==> src/rtl/cluster_soc_evt_bridge.sv <==
// cluster_soc_evt_bridge
// Collects single-cycle event pulses from NB_SRC cluster sources on three
// independent channels (DMA PE event, DMA PE irq, perf-feedback event),
// keeps a saturating pending count per channel and presents one registered
// valid/ack handshake per channel towards the SoC domain. Channel index
// order everywhere is {pf, irq, evt} = {2, 1, 0}.
module cluster_soc_evt_bridge #(
  parameter int NB_SRC    = 8,
  parameter int CNT_WIDTH = 4
) (
  input  logic                   clk_i,
  input  logic                   rst_i,
  input  logic [NB_SRC-1:0]      dma_evt_src_i,
  input  logic [NB_SRC-1:0]      dma_irq_src_i,
  input  logic [NB_SRC-1:0]      pf_evt_src_i,
  output logic                   dma_pe_evt_valid_o,
  input  logic                   dma_pe_evt_ack_i,
  output logic                   dma_pe_irq_valid_o,
  input  logic                   dma_pe_irq_ack_i,
  output logic                   pf_evt_valid_o,
  input  logic                   pf_evt_ack_i,
  output logic [3*CNT_WIDTH-1:0] pending_cnt_o,
  output logic [2:0]             ovf_o,
  input  logic                   ovf_clr_i
);

  // Width of a per-cycle arrival count (0..NB_SRC).
  localparam int ADD_W = $clog2(NB_SRC + 1);
  // Width of cnt + add - dec, wide enough that nothing wraps before the
  // saturation check.
  localparam int SUM_W = CNT_WIDTH + ADD_W + 1;
  // Largest value a channel counter can hold.
  localparam logic [SUM_W-1:0] SUM_MAX = SUM_W'((64'd1 << CNT_WIDTH) - 64'd1);
  localparam logic [CNT_WIDTH-1:0] CNT_MAX = '1;

  // Number of set bits in a source vector: the events arriving this cycle.
  function automatic logic [ADD_W-1:0] popcount(input logic [NB_SRC-1:0] vec);
    logic [ADD_W-1:0] acc;
    acc = '0;
    for (int i = 0; i < NB_SRC; i++) begin
      acc = acc + ADD_W'(vec[i]);
    end
    return acc;
  endfunction

  // Source and ack bundles gathered into channel-indexed vectors.
  logic [2:0][NB_SRC-1:0]    w_src;
  logic [2:0]                w_ack;

  // Per-channel next-state terms.
  logic [2:0][ADD_W-1:0]     w_add;
  logic [2:0]                w_dec;
  logic [2:0][SUM_W-1:0]     w_sum;
  logic [2:0][CNT_WIDTH-1:0] w_next;
  logic [2:0]                w_sat;

  // Channel state.
  logic [2:0][CNT_WIDTH-1:0] r_cnt;
  logic [2:0]                r_valid;
  logic [2:0]                r_ovf;

  assign w_src = {pf_evt_src_i, dma_irq_src_i, dma_evt_src_i};
  assign w_ack = {pf_evt_ack_i, dma_pe_irq_ack_i, dma_pe_evt_ack_i};

  // Next count per channel: arrivals minus an honoured ack, then saturate.
  // An ack only counts while valid is high, so the sum can never go below 0,
  // and the ack is applied before the saturation check.
  always_comb begin
    w_add  = '0;
    w_dec  = '0;
    w_sum  = '0;
    w_next = '0;
    w_sat  = '0;
    for (int ch = 0; ch < 3; ch++) begin
      w_add[ch] = popcount(w_src[ch]);
      w_dec[ch] = w_ack[ch] & r_valid[ch];
      w_sum[ch] = SUM_W'(r_cnt[ch]) + SUM_W'(w_add[ch]) - SUM_W'(w_dec[ch]);
      if (w_sum[ch] > SUM_MAX) begin
        w_next[ch] = CNT_MAX;
        w_sat[ch]  = 1'b1;
      end else begin
        w_next[ch] = w_sum[ch][CNT_WIDTH-1:0];
        w_sat[ch]  = 1'b0;
      end
    end
  end

  // Counter, valid and sticky overflow registers; reset discards everything
  // pending, and an overflow in the same cycle as a clear keeps the flag set.
  always_ff @(posedge clk_i) begin
    if (rst_i) begin
      r_cnt   <= '0;
      r_valid <= 3'b000;
      r_ovf   <= 3'b000;
    end else begin
      for (int ch = 0; ch < 3; ch++) begin
        r_cnt[ch]   <= w_next[ch];
        r_valid[ch] <= (w_next[ch] != '0);
        r_ovf[ch]   <= w_sat[ch] | (r_ovf[ch] & ~ovf_clr_i);
      end
    end
  end

  assign dma_pe_evt_valid_o = r_valid[0];
  assign dma_pe_irq_valid_o = r_valid[1];
  assign pf_evt_valid_o     = r_valid[2];
  assign pending_cnt_o      = r_cnt;
  assign ovf_o              = r_ovf;

endmodule

==> config.mk <==
export PLATFORM = asap7
export DESIGN_NAME = cluster_soc_evt_bridge
export DESIGN_NICKNAME = d
export VERILOG_FILES = /design/src/rtl/cluster_soc_evt_bridge.sv
export SDC_FILE = /design/constraint.sdc
export NUM_CORES = 1
export LEC_CHECK = 0
export BUFFER_PORTS_ARGS = -buffer_cell BUFx2_ASAP7_75t_R
export CAP_MARGIN = 5
export CORE_AREA = 1 1 7.4 7.6
export CORNER = TC
export CTS_CLUSTER_SIZE = 10
export DETAILED_ROUTE_END_ITERATION = 6
export DIE_AREA = 0 0 8.4 8.6
export GPL_ROUTABILITY_DRIVEN = 0
export HOLD_SLACK_MARGIN = 8.0
export MAX_ROUTING_LAYER = M5
export PLACE_DENSITY = 0.83
export SLEW_MARGIN = 20
export SYNTH_ARGS = -nofsm -noshare
export SYNTH_HDL_FRONTEND = slang
export SYNTH_SLANG_ARGS = --single-unit
==> constraint.sdc <==
# times in ps, capacitances in fF
create_clock -name clk_i -period 990 [get_ports clk_i]
set_clock_uncertainty 5 [all_clocks]
set_input_delay 148.5 -clock clk_i [delete_from_list [all_inputs] [get_ports clk_i]]
set_output_delay 148.5 -clock clk_i [all_outputs]
set_load 10 [all_outputs]
## Yosys cells after proc, flatten, opt, wreduce, memory -nomap -nowiden

Cells that the tools add are included.

- Memories: 0
- Bits in read-only memories: 0
- Input bits: 30
- Logic and storage cells: 54
- Latch bits: 0
- Memory bits (writable): 0
- Bits in registers: 18
- Output and inout port bits: 18

- Eq/ne operators: 0
- $lt $le $gt $ge: 3
- Shifts and indexed selects: 0
- Div/mod/pow operators: 0
- Reduce and logical (&&, ||, !) cells: 3
- $mul: 0
- Mux-type cells: 6
- Bitwise operators: 10
- Add/sub/neg operators: 27

Operator list:

| cell | count |
|---|---|
| $add 4x1->4 | 12 |
| $gt 9x4->1 const B | 3 |
| $sub 5x1->6 | 3 |
| $add 4x4->5 | 3 |
| $add 3x1->4 | 3 |
| $mux 4 | 3 |
| $reduce_bool 4->1 | 3 |
| $add 2x1->3 | 3 |
| $add 1x1->2 | 3 |
| $and 1x1->1 | 6 |
| $mux 1 | 3 |
| $or 1x1->1 | 3 |
| $not 1->1 | 1 |

## Longest topological paths before layout

Gate-level depths: netlist of run 1.

- Depth in word-level cells: 12
- Gate-level depth with buffers: 14
- Mapped depth without buffers: 14

## Worst setup path after synthesis of run 1

No wires, ideal clock.

- Path type: input to register
- Start point: input dma_evt_src_i[5]
- End point: register r_valid[0]
- Setup time: 21.5 ps
- Buffers on the path: 0
- Required time: 963.5 ps
- Stages on the path: 14
- Setup slack: 384.2 ps
- Arrival: 579.3 ps
- Cells stage by stage: INVx1 > FAx1 > INVx1 > FAx1 > INVx1 > FAx1 > FAx1 > FAx1 > FAx1 > INVx1 > AND4x1 > AO221x2 > NOR3x1 > AOI21x1

- Word-level cells in the longest chain between the ends: 8

Ends and longest elaborated chain:

| element | line | RTL |
|---|---|---|
| start: declaration | 13 | `input logic [NB_SRC-1:0] dma_evt_src_i,` |
| $add 4x1->4 * (3 in series) | 41 | `acc = acc + ADD_W'(vec[i]);` |
| $add 4x4->5 * | 77 | `w_sum[ch] = SUM_W'(r_cnt[ch]) + SUM_W'(w_add[ch]) - SUM_W'(w_dec[ch]);` |
| $sub 5x1->6 * | 77 |  |
| $gt 9x4->1 | 78 | `if (w_sum[ch] > SUM_MAX) begin` |
| $mux 4 * | 78 |  |
| $reduce_bool 4->1 * | 98 | `r_valid[ch] <= (w_next[ch] != '0);` |
| end signal: indexed assignment | 98 |  |
| end: declaration | 59 | `logic [2:0] r_valid;` |

Mark *: on every way between the ends. The rest lies on a longest branch, timed or not.
A chain may end at the register's enable or synchronous reset.

## Final worst setup path of run 1

Ends and elaborated chain as after synthesis.

==> summary.txt, run 1 <==
Min path
  – Type of the most critical hold path: register to register
  – Cell depth of the worst hold path: 2
  – Worst Hold End: ovf_o[0]
  – Beginning of the worst hold path: ovf_o[0]

Pwr
  – Power Total: 0.2438 mW
  – Clock share of power: 4.9%
  – Switching pwr: 0.1296 mW
  – Reg power frac: 20.3%
  – Static leakage: 18.97 nW
  – PD cells: 9042 nW/µm²
  – Comb power frac: 74.9%
  – VDD IR max: 1.557 mV
  – Net Sw Frac: 53.15%
  – Cell-internal power: 0.1142 mW

Routing
  – Initial DRC Count: 21
  – Via Count: 1532
  – M2 wire length: 124 µm
  – DRT Wirelength: 367 µm
  – Vias per cell: 5.452
  – DR WL M4: 30 µm
  – Detailed Routing Iterations Pass 1: 2
  – Final routed DRC violation total: 0
  – Routed Antenna Nets: 0
  – DR WL/cell: 1.306 µm
  – DR WL M3: 194 µm

Placement
  – Port-buffer cells: 47
  – Area post-placement: 26.62 µm²
  – Dpl hpwl: 328.5 µm

Die
  – Initial Util: 53.14%
  – DIE AREA: 72.24 µm²
  – Die H: 8.600 µm
  – Area of the core: 41.29 µm²
  – Ports: 48
  – Std-Cell Rows: 24
  – Die Width: 8.400 µm

Final layout
  – Most frequent cells in the layout: 54 x INVx1, 50 x BUFx2, 21 x FAx1
  – # nets final: 285
  – Final Cell Area: 26.96 µm²
  – Share of cells above drive strength 1: 38.63%
  – ANT cells: 0
  – Commonest non-fill, non-tap cell in the layout: INVx1
  – Synthesis-to-layout area growth: 22.86%

Synthesis
  – Synth Cell Area: 21.94 µm²
  – Syn Area/Cell: 0.1193 µm²
  – Syn Nets: 235
  – Post-synthesis cell count: 184
  – Yosys cell types: 29
  – Async SR Flop Fraction: 0%
  – Top_reg_cell synth: DFFHQNx1
  – Seq/Total Area, Yosys: 23.92%
  – Yosys reg bits: 18
  – Yosys warns: 1

Setup path
  – CP max FO: 6
  – Req. time, crit path: 1017 ps
  – Reg2reg path depth: 13
  – Kind of critical path: primary input to register
  – R2R Setup Slk: 453 ps
  – Reg-to-Reg End: pending_cnt_o[3]
  – Critical Path Source Type: primary input
  – Critical Path AT: 625 ps
  – FF-to-FF Start: r_valid[0]
  – Crit path capture type: register

Clocking
  – H-tree depth: 1
  – Post-CTS Setup Inserts: 0
  – Max clock buf depth: 2
  – Clock latency on the worst-skew pair: 47 ps
  – Total CTS buffers: 3
  – Clock sink total: 18
  – Clk root buf: BUFx2
  – PostCTS Resize Cnt: 0
  – Hold_buf cts: 0
  – Clock transition at the registers of the reported paths: 30 ps
  – TritonCTS clock tree: done

STA
  – Endpoints failing hold: 0
  – Final period util: 60.38%
  – Endpoints failing setup: 0
  – Worst-margin pin slew: 140.3 ps
  – Rel. slew slack: 56.16%
  – Sum Neg Setup Slack: 0 ps
  – Final slew viol count: 0
  – RSZ-0062 raised after global routing: false
  – Peak Freq: 1673 MHz
  – Fin crit period: 597.8 ps
  – Min Hold Slack: 63.46 ps

Global route
  – Total congestion overflow: 0
  – GRT Total Usage: 9.112%
  – Largest net degree at the start of global routing: 19
  – Vias in the first global route: 1599
  – First-pass GRT wire length: 653 µm

Run
  – Count of max-cap constraint violations: 0

Run status
  – Status: finished, final reports clean
-- metal layers --
| layer | GRT usage, % | share of wire [%] | up-vias |
|---|---|---|---|
| M1 | - | - | 620 |
| M2 | 14.09 | 34 | 789 |
| M3 | 14.39 | 53 | 89 |
| M4 | 2.781 | 8.2 | 34 |
| M5 | 2.804 | 4.9 | 0 |
| M6 | - | 0 | 0 |
| M7 | - | 0 | - |
-- power by group through the flow --
stage / clock network [mW] / logic [mW] / registers (mW)
after CTS: 0.0120 / 0.184 / 0.0494
after global routing: 0.0127 / 0.190 / 0.0501
after global placement: 0 / 0.182 / 0.0505
final: 0.0119 / 0.183 / 0.0494
after detailed placement: 0 / 0.183 / 0.0505
after floorplan: 0 / 0.161 / 0.0495
-- cells in the mapped netlist (3+ instances only) --
| cell | number | area, µm² |
|---|---|---|
| FAx1 | 21 | 4.287 |
| AND2x2 | 6 | 0.5249 |
| AND4x1 | 3 | 0.3062 |
| AND3x1 | 6 | 0.5249 |
| OA21x2 | 3 | 0.3062 |
| NOR2x1 | 8 | 0.6998 |
| INVx2 | 6 | 0.3499 |
| OA211x2 | 3 | 0.3499 |
| AOI21x1 | 17 | 1.983 |
| OR2x2 | 3 | 0.2624 |
| INVx1 | 54 | 2.362 |
| OAI21x1 | 3 | 0.3499 |
| XNOR2x2 | 10 | 1.604 |
| DFFHQNx1 | 18 | 5.249 |
-- cell type report --
cell class              count  area, µm²
inverters                  61      2.799
repair buffers             47      3.426
flip-flops and latches     18      5.249
clock buffers               4     0.3353
fillers                   230      14.33
multi-input cells         103      13.75
well taps                  48      1.400
-- how the worst max path moves through the flow --
| stage | start | endpoint | depth (start not counted) |
|---|---|---|---|
| after floorplan | dma_evt_src_i[5] | r_valid[0] | 14 |
| after global placement | dma_evt_src_i[5] | pending_cnt_o[3] | 14 |
| after detailed placement | dma_evt_src_i[5] | pending_cnt_o[3] | 15 |
| after CTS | dma_evt_src_i[5] | r_valid[0] | 15 |
| after global routing | dma_evt_src_i[5] | r_valid[0] | 15 |
| final | dma_evt_src_i[5] | r_valid[0] | 15 |
-- worst max-delay path, stage by stage --
cell	delay (ps)
BUFx2	15
INVx1	13
FAx1	43
INVx1	20
FAx1	42
INVx1	18
FAx1	56
FAx1	35
FAx1	69
FAx1	49
INVx1	24
AND4x1	32
AO221x2	24
NOR3x1	19
AOI21x1	14
-- kinds of logic after synthesis --
group / synth area share, %
buffers and inverters: 13.42
and+or+nand+nor: 19.67
AOI/OAI and AO/OA: 15.42
adders and majority gates: 19.53
DFF: 23.92
xor gates and xnor gates: 8.040
-- state kept, by name (all words and copies together) (netlist names) --
name           flops
ovf_o              3
pending_cnt_o     12
r_valid            3
-- through the flow --
stage / worst slack [ps] / util, % / std cells
2_1_floorplan: 384.2 / - / 184
3_3_place_gp: 348.5 / 64.48 / 277
3_5_place_dp: 342.7 / 64.48 / 277
4_1_cts: 393.7 / 65.29 / 281
5_1_grt: 374.8 / 65.29 / 281
6_report: 392.2 / 65.29 / 281
Power figures use the tool's default switching activity.
==> run 2: changes to the inputs <==
CORE_AREA = 1 1 7.6 7.8   (was 1 1 7.4 7.6)
DIE_AREA = 0 0 8.6 8.8   (was 0 0 8.4 8.6)
PLACE_DENSITY = 0.79   (was 0.83)
clock period = 585 ps   (was 990 ps; I/O delays follow)
==> run 2 against run 1 <==
Compared with the run above:
- worst setup slack got worse by 330 ps
- sequential power rose by 69%
- final area rose by 0.65%
- flip-flop and latch count did not move
- wire length fell by 5.2%
- non-clock buffer count rose by 2
- highest routed layer unchanged
==> summary.txt, run 2 (synthesis results as in run 1) <==
Run status
  – Status: finished, final reports clean

Setup path
  – CP top delay family: adder cells
  – Critical Path Source Type: primary input
  – Req. time, crit path: 609 ps
  – CP max FO: 5
  – FF-to-FF Start: r_valid[0]
  – Crit path to: r_valid[2]
  – Critical Path AT: 544 ps
  – Most frequent CP cell: FAx1
  – Reg-to-Reg End: pending_cnt_o[3]
  – Crit path capture type: register
  – Number of cells on the critical path: 14
  – R2R Setup Slk: 72 ps
  – CP cell instances: BUFx2 > INVx1 > FAx1 > INVx1 > FAx1 > INVx1 > FAx1 > FAx1 > FAx1 > FAx1 > XOR2x2 > XNOR2x2 > AND4x1 > AOI21x1
  – Worst setup startpoint: pf_evt_src_i[5]
  – Kind of critical path: primary input to register
  – Worst path slowest cell: FAx1
  – Worst Path Buf+Inv: 4
  – Reg2reg path depth: 14
  – Max stage delay on crit path: 63 ps

Routing
  – Detailed Routing Iterations Pass 1: 4
  – M2 wire length: 141 µm
  – DR WL/cell: 1.230 µm
  – DR WL M4: 21 µm
  – Via Count: 1527
  – Vias per cell: 5.396
  – DRT Wirelength: 348 µm
  – DR WL M3: 167 µm
  – Routed Antenna Nets: 0
  – Initial DRC Count: 33
  – Final routed DRC violation total: 0

STA
  – Rel. slew slack: 66.15%
  – Final slew viol count: 0
  – Endpoints failing setup: 0
  – Min Hold Slack: 62.29 ps
  – RSZ-0062 raised after global routing: false
  – Fin crit period: 519.8 ps
  – Final period util: 88.85%
  – Sum Neg Setup Slack: 0 ps
  – Endpoints failing hold: 0
  – Worst-margin pin slew: 108.3 ps
  – Peak Freq: 1924 MHz

Clocking
  – Clock transition at the registers of the reported paths: 31 ps
  – Clock latency on the worst-skew pair: 45 ps
  – H-tree depth: 1
  – TritonCTS clock tree: done
  – Max clock buf depth: 2
  – Total CTS buffers: 3
  – Clk root buf: BUFx2
  – Clock sink total: 18
  – PostCTS Resize Cnt: 0
  – Hold_buf cts: 0
  – Post-CTS Setup Inserts: 0

Global route
  – First-pass GRT wire length: 628 µm
  – GRT Total Usage: 8.078%
  – Largest net degree at the start of global routing: 19
  – Total congestion overflow: 0
  – Vias in the first global route: 1528

Final layout
  – Share of cells above drive strength 1: 39.15%
  – Synthesis-to-layout area growth: 23.65%
  – Util after Layout: 64.08%
  – ANT cells: 0
  – Largest register FFs: 12
  – Commonest non-fill, non-tap cell in the layout: INVx1
  – # nets final: 287
  – Most frequent cells in the layout: 54 x INVx1, 50 x BUFx2, 21 x FAx1

Run
  – Count of max-cap constraint violations: 0

Pwr
  – VDD IR max: 2.591 mV
  – Static leakage: 19.18 nW
  – PD cells: 15320 nW/µm²

Placement
  – Dpl hpwl: 318.2 µm
  – Port-buffer cells: 47

Die
  – Std-Cell Rows: 24
  – Die H: 8.800 µm
  – Ports: 48
  – Initial Util: 51.83%
  – Area of the core: 42.34 µm²
  – DIE AREA: 75.68 µm²
  – Die Width: 8.600 µm

Min path
  – Cell depth of the worst hold path: 3
  – Type of the most critical hold path: primary input to register
run 2: power breakdown:
group	leakage, nW	total, mW	internal, mW	switching [mW]
sequential	4.09	0.0834	0.0676	0.0158
combinational	14.8	0.313	0.121	0.192
clock	0.341	0.0193	0.00841	0.0109
total	19.2	0.416	0.197	0.219
run 2: layout make-up:
class / instances / area (µm²)
sequential: 18 / 5.249
inverter: 61 / 2.799
fill: 241 / 15.21
multi-input combinational: 103 / 13.75
tap: 48 / 1.400
clock buffer: 4 / 0.3353
timing repair buffer: 49 / 3.601
run 2: worst min path at each step:
stage,slack [ps],to,startpoint
after CTS,62,ovf_o[2],ovf_clr_i
after global placement,64,ovf_o[0],ovf_o[0]
after detailed placement,64,ovf_o[1],ovf_o[1]
after global routing,63,ovf_o[1],ovf_clr_i
final,62,ovf_o[2],ovf_clr_i
after floorplan,62,ovf_o[1],ovf_o[1]
run 2: worst register-to-register path, stage delays in order, from the launching register on:
cell,delay [ps]
DFFHQNx1,64
INVx1,21
AND3x1,34
NOR2x1,19
FAx1,40
INVx1,18
FAx1,59
FAx1,36
FAx1,47
BUFx3,35
OAI21x1,10
OR5x2,56
AO32x1,35
NOR3x1,22
NOR2x1,13
run 2: stage by stage:
stage | setup slack [ps] | total power [mW] | instance area [µm²] | cells
after floorplan | 23.26 | 0.3565 | 21.94 | 184
after global placement | 29.48 | 0.3978 | 26.80 | 279
after detailed placement | 17.88 | 0.4000 | 26.80 | 279
after CTS | 65.05 | 0.4184 | 27.13 | 283
after global routing | 44.32 | 0.4342 | 27.13 | 283
final | 65.22 | 0.4158 | 27.13 | 283
run 2: layer usage:
layer	up-vias	part of all wire, %	GRT usage, %
M1	624	-	-
M2	794	41	13.85
M3	80	48	12.36
M4	29	6.0	2.091
M5	0	4.9	1.782
M6	0	0	-
M7	-	0	-
==> run 3: changes to the inputs <==
--- a/config.mk
+++ b/config.mk
@@ -16,5 +16,5 @@
 export HOLD_SLACK_MARGIN = 8.0
 export MAX_ROUTING_LAYER = M5
-export PLACE_DENSITY = 0.79
+export PLACE_DENSITY_LB_ADDON = 0.3
 export SLEW_MARGIN = 20
 export SYNTH_ARGS = -nofsm -noshare
==> constraint.sdc (replaced) <==
# times in ps, capacitances in fF
create_clock -name clk_i -period 585 [get_ports clk_i]
set_clock_uncertainty 5 [all_clocks]
set_input_delay 117 -clock clk_i [delete_from_list [all_inputs] [get_ports clk_i]]
set_output_delay 117 -clock clk_i [all_outputs]
set_load 10 [all_outputs]
==> run 3 against run 2 <==
Compared with the run above:
- clock power about the same
- sequential share of layout area decreased by 0.19 points
- largest cell class unchanged
- worst setup slack lost 16 ps
- first-iteration DRC count is 6.1% lower
- die area did not move
- via count up 2.4%
- critical endpoint is now pending_cnt_o[3]
- critical path depth grew 1
==> summary.txt, run 3 (synthesis results as in run 1) <==
Pwr
  – PD cells: 15600 nW/µm²
  – Clock share of power: 4.6%
  – VDD IR max: 2.657 mV
  – Cell-internal power: 0.2063 mW
  – Reg power frac: 19.6%
  – Net Sw Frac: 51.72%
  – Switching pwr: 0.2210 mW
  – Comb power frac: 75.8%
  – Static leakage: 19.49 nW

Global route
  – Largest net degree at the start of global routing: 19
  – Total congestion overflow: 0
  – Vias in the first global route: 1608
  – GRT Total Usage: 8.316%
  – First-pass GRT wire length: 652 µm

Min path
  – Beginning of the worst hold path: ovf_o[2]
  – Cell depth of the worst hold path: 2
  – Worst Hold End: ovf_o[2]
  – Type of the most critical hold path: register to register

STA
  – Final period util: 91.53%
  – Endpoints failing setup: 0
  – Endpoints failing hold: 0
  – Peak Freq: 1868 MHz
  – Final worst setup slack: 49.53 ps
  – Worst-margin pin slew: 109.3 ps
  – Sum Neg Setup Slack: 0 ps
  – Final slew viol count: 0
  – RSZ-0062 raised after global routing: false
  – Fin crit period: 535.5 ps
  – Rel. slew slack: 65.84%

Setup path
  – Critical Path AT: 570 ps
  – Reg2reg path depth: 14
  – FF-to-FF Start: r_valid[0]
  – Critical Path Source Type: primary input
  – Kind of critical path: primary input to register
  – Crit path capture type: register
  – Req. time, crit path: 620 ps
  – CP max FO: 5
  – R2R Setup Slk: 76 ps
  – Reg-to-Reg End: pending_cnt_o[3]

Final layout
  – Synthesis-to-layout area growth: 24.85%
  – Largest register FFs: 12
  – Util after Layout: 64.70%
  – # nets final: 290
  – Final Cell Area: 27.40 µm²
  – Share of cells above drive strength 1: 39.92%
  – ANT cells: 0
  – Commonest non-fill, non-tap cell in the layout: INVx1
  – Most frequent cells in the layout: 54 x INVx1, 50 x BUFx2, 21 x FAx1

Routing
  – Via Count: 1563
  – DRT Wirelength: 361 µm
  – Final routed DRC violation total: 0
  – Routed Antenna Nets: 0
  – DR WL/cell: 1.262 µm
  – Initial DRC Count: 31
  – Vias per cell: 5.465
  – Detailed Routing Iterations Pass 1: 3

Clocking
  – Clk root buf: BUFx2
  – Clock latency on the worst-skew pair: 45 ps
  – PostCTS Resize Cnt: 0
  – TritonCTS clock tree: done
  – H-tree depth: 1
  – Post-CTS Setup Inserts: 0
  – Hold_buf cts: 0
  – Max clock buf depth: 2
  – Total CTS buffers: 3
  – Clock transition at the registers of the reported paths: 31 ps
  – Clock sink total: 18

Die
  – Initial Util: 51.83%
  – DIE AREA: 75.68 µm²
  – Ports: 48
  – Std-Cell Rows: 24
  – Area of the core: 42.34 µm²
  – Die H: 8.800 µm
  – Die Width: 8.600 µm

Run status
  – Status: finished, final reports clean

Run
  – Count of max-cap constraint violations: 0

Placement
  – Dpl hpwl: 329.1 µm
  – Placement Setup Slack: 0.3845 ps
  – Area post-placement: 27.06 µm²
  – Port-buffer cells: 47
==> run 3: changes by cell type in the layout (fill, tap and decap cells not counted) <==
cell,delta
BUFx3,+3
==> run 3: power groups by stage <==
stage | clock network [mW] | logic (mW) | registers, mW
after detailed placement | 0 | 0.326 | 0.0858
after global placement | 0 | 0.325 | 0.0858
after global routing | 0.0212 | 0.340 | 0.0850
after floorplan | 0 | 0.273 | 0.0837
after CTS | 0.0200 | 0.327 | 0.0840
final | 0.0196 | 0.324 | 0.0838
==> run 3: worst max-delay path, cell delays in order <==
cell     delay [ps]
BUFx2            15
INVx1            13
FAx1             42
INVx1            20
FAx1             43
INVx1            18
FAx1             54
FAx1             34
FAx1             45
BUFx3            34
OAI21x1          10
OR5x2            55
AO32x1           35
NOR3x1           21
NOR2x1           12
==> run 3: layer usage <==
layer / routed length [µm] / vias to the layer above / GRT usage, % / part of all wire, %
M3: 179 / 81 / 13.08 / 50
M7: 0 / - / - / 0
M2: 135 / 822 / 13.43 / 37
M4: 24 / 30 / 2.145 / 6.6
M5: 22 / 0 / 2.356 / 6.1
M6: 0 / 0 / - / 0
M1: - / 630 / - / -
==> run 3: final cells by class <==
class,instances,area [µm²]
Clock buffer,4,0.3353
Fill cell,253,14.94
Inverter,61,2.799
Multi-Input combinational cell,103,13.75
Sequential cell,18,5.249
Tap cell,48,1.400
Timing Repair Buffer,52,3.864
==> run 3: how the worst max path moves through the flow <==
stage                      from          endpoint  cells past startpoint
2_1_floorplan  dma_evt_src_i[5]        r_valid[0]                     14
3_3_place_gp   dma_evt_src_i[5]  pending_cnt_o[3]                     15
3_5_place_dp   dma_evt_src_i[5]  pending_cnt_o[3]                     15
4_1_cts        dma_evt_src_i[5]  pending_cnt_o[3]                     15
5_1_grt        dma_evt_src_i[5]  pending_cnt_o[3]                     15
6_report       dma_evt_src_i[3]  pending_cnt_o[3]                     15
==> run 3: metrics by stage <==
stage | std cells | total power [mW] | hold WS [ps]
global route | 286 | 0.4458 | 66.03
finish | 286 | 0.4274 | 63.96
floorplan | 184 | 0.3565 | 62.25
global placement | 282 | 0.4103 | 63.76
detailed placement | 282 | 0.4117 | 63.94
CTS | 286 | 0.4307 | 64.43
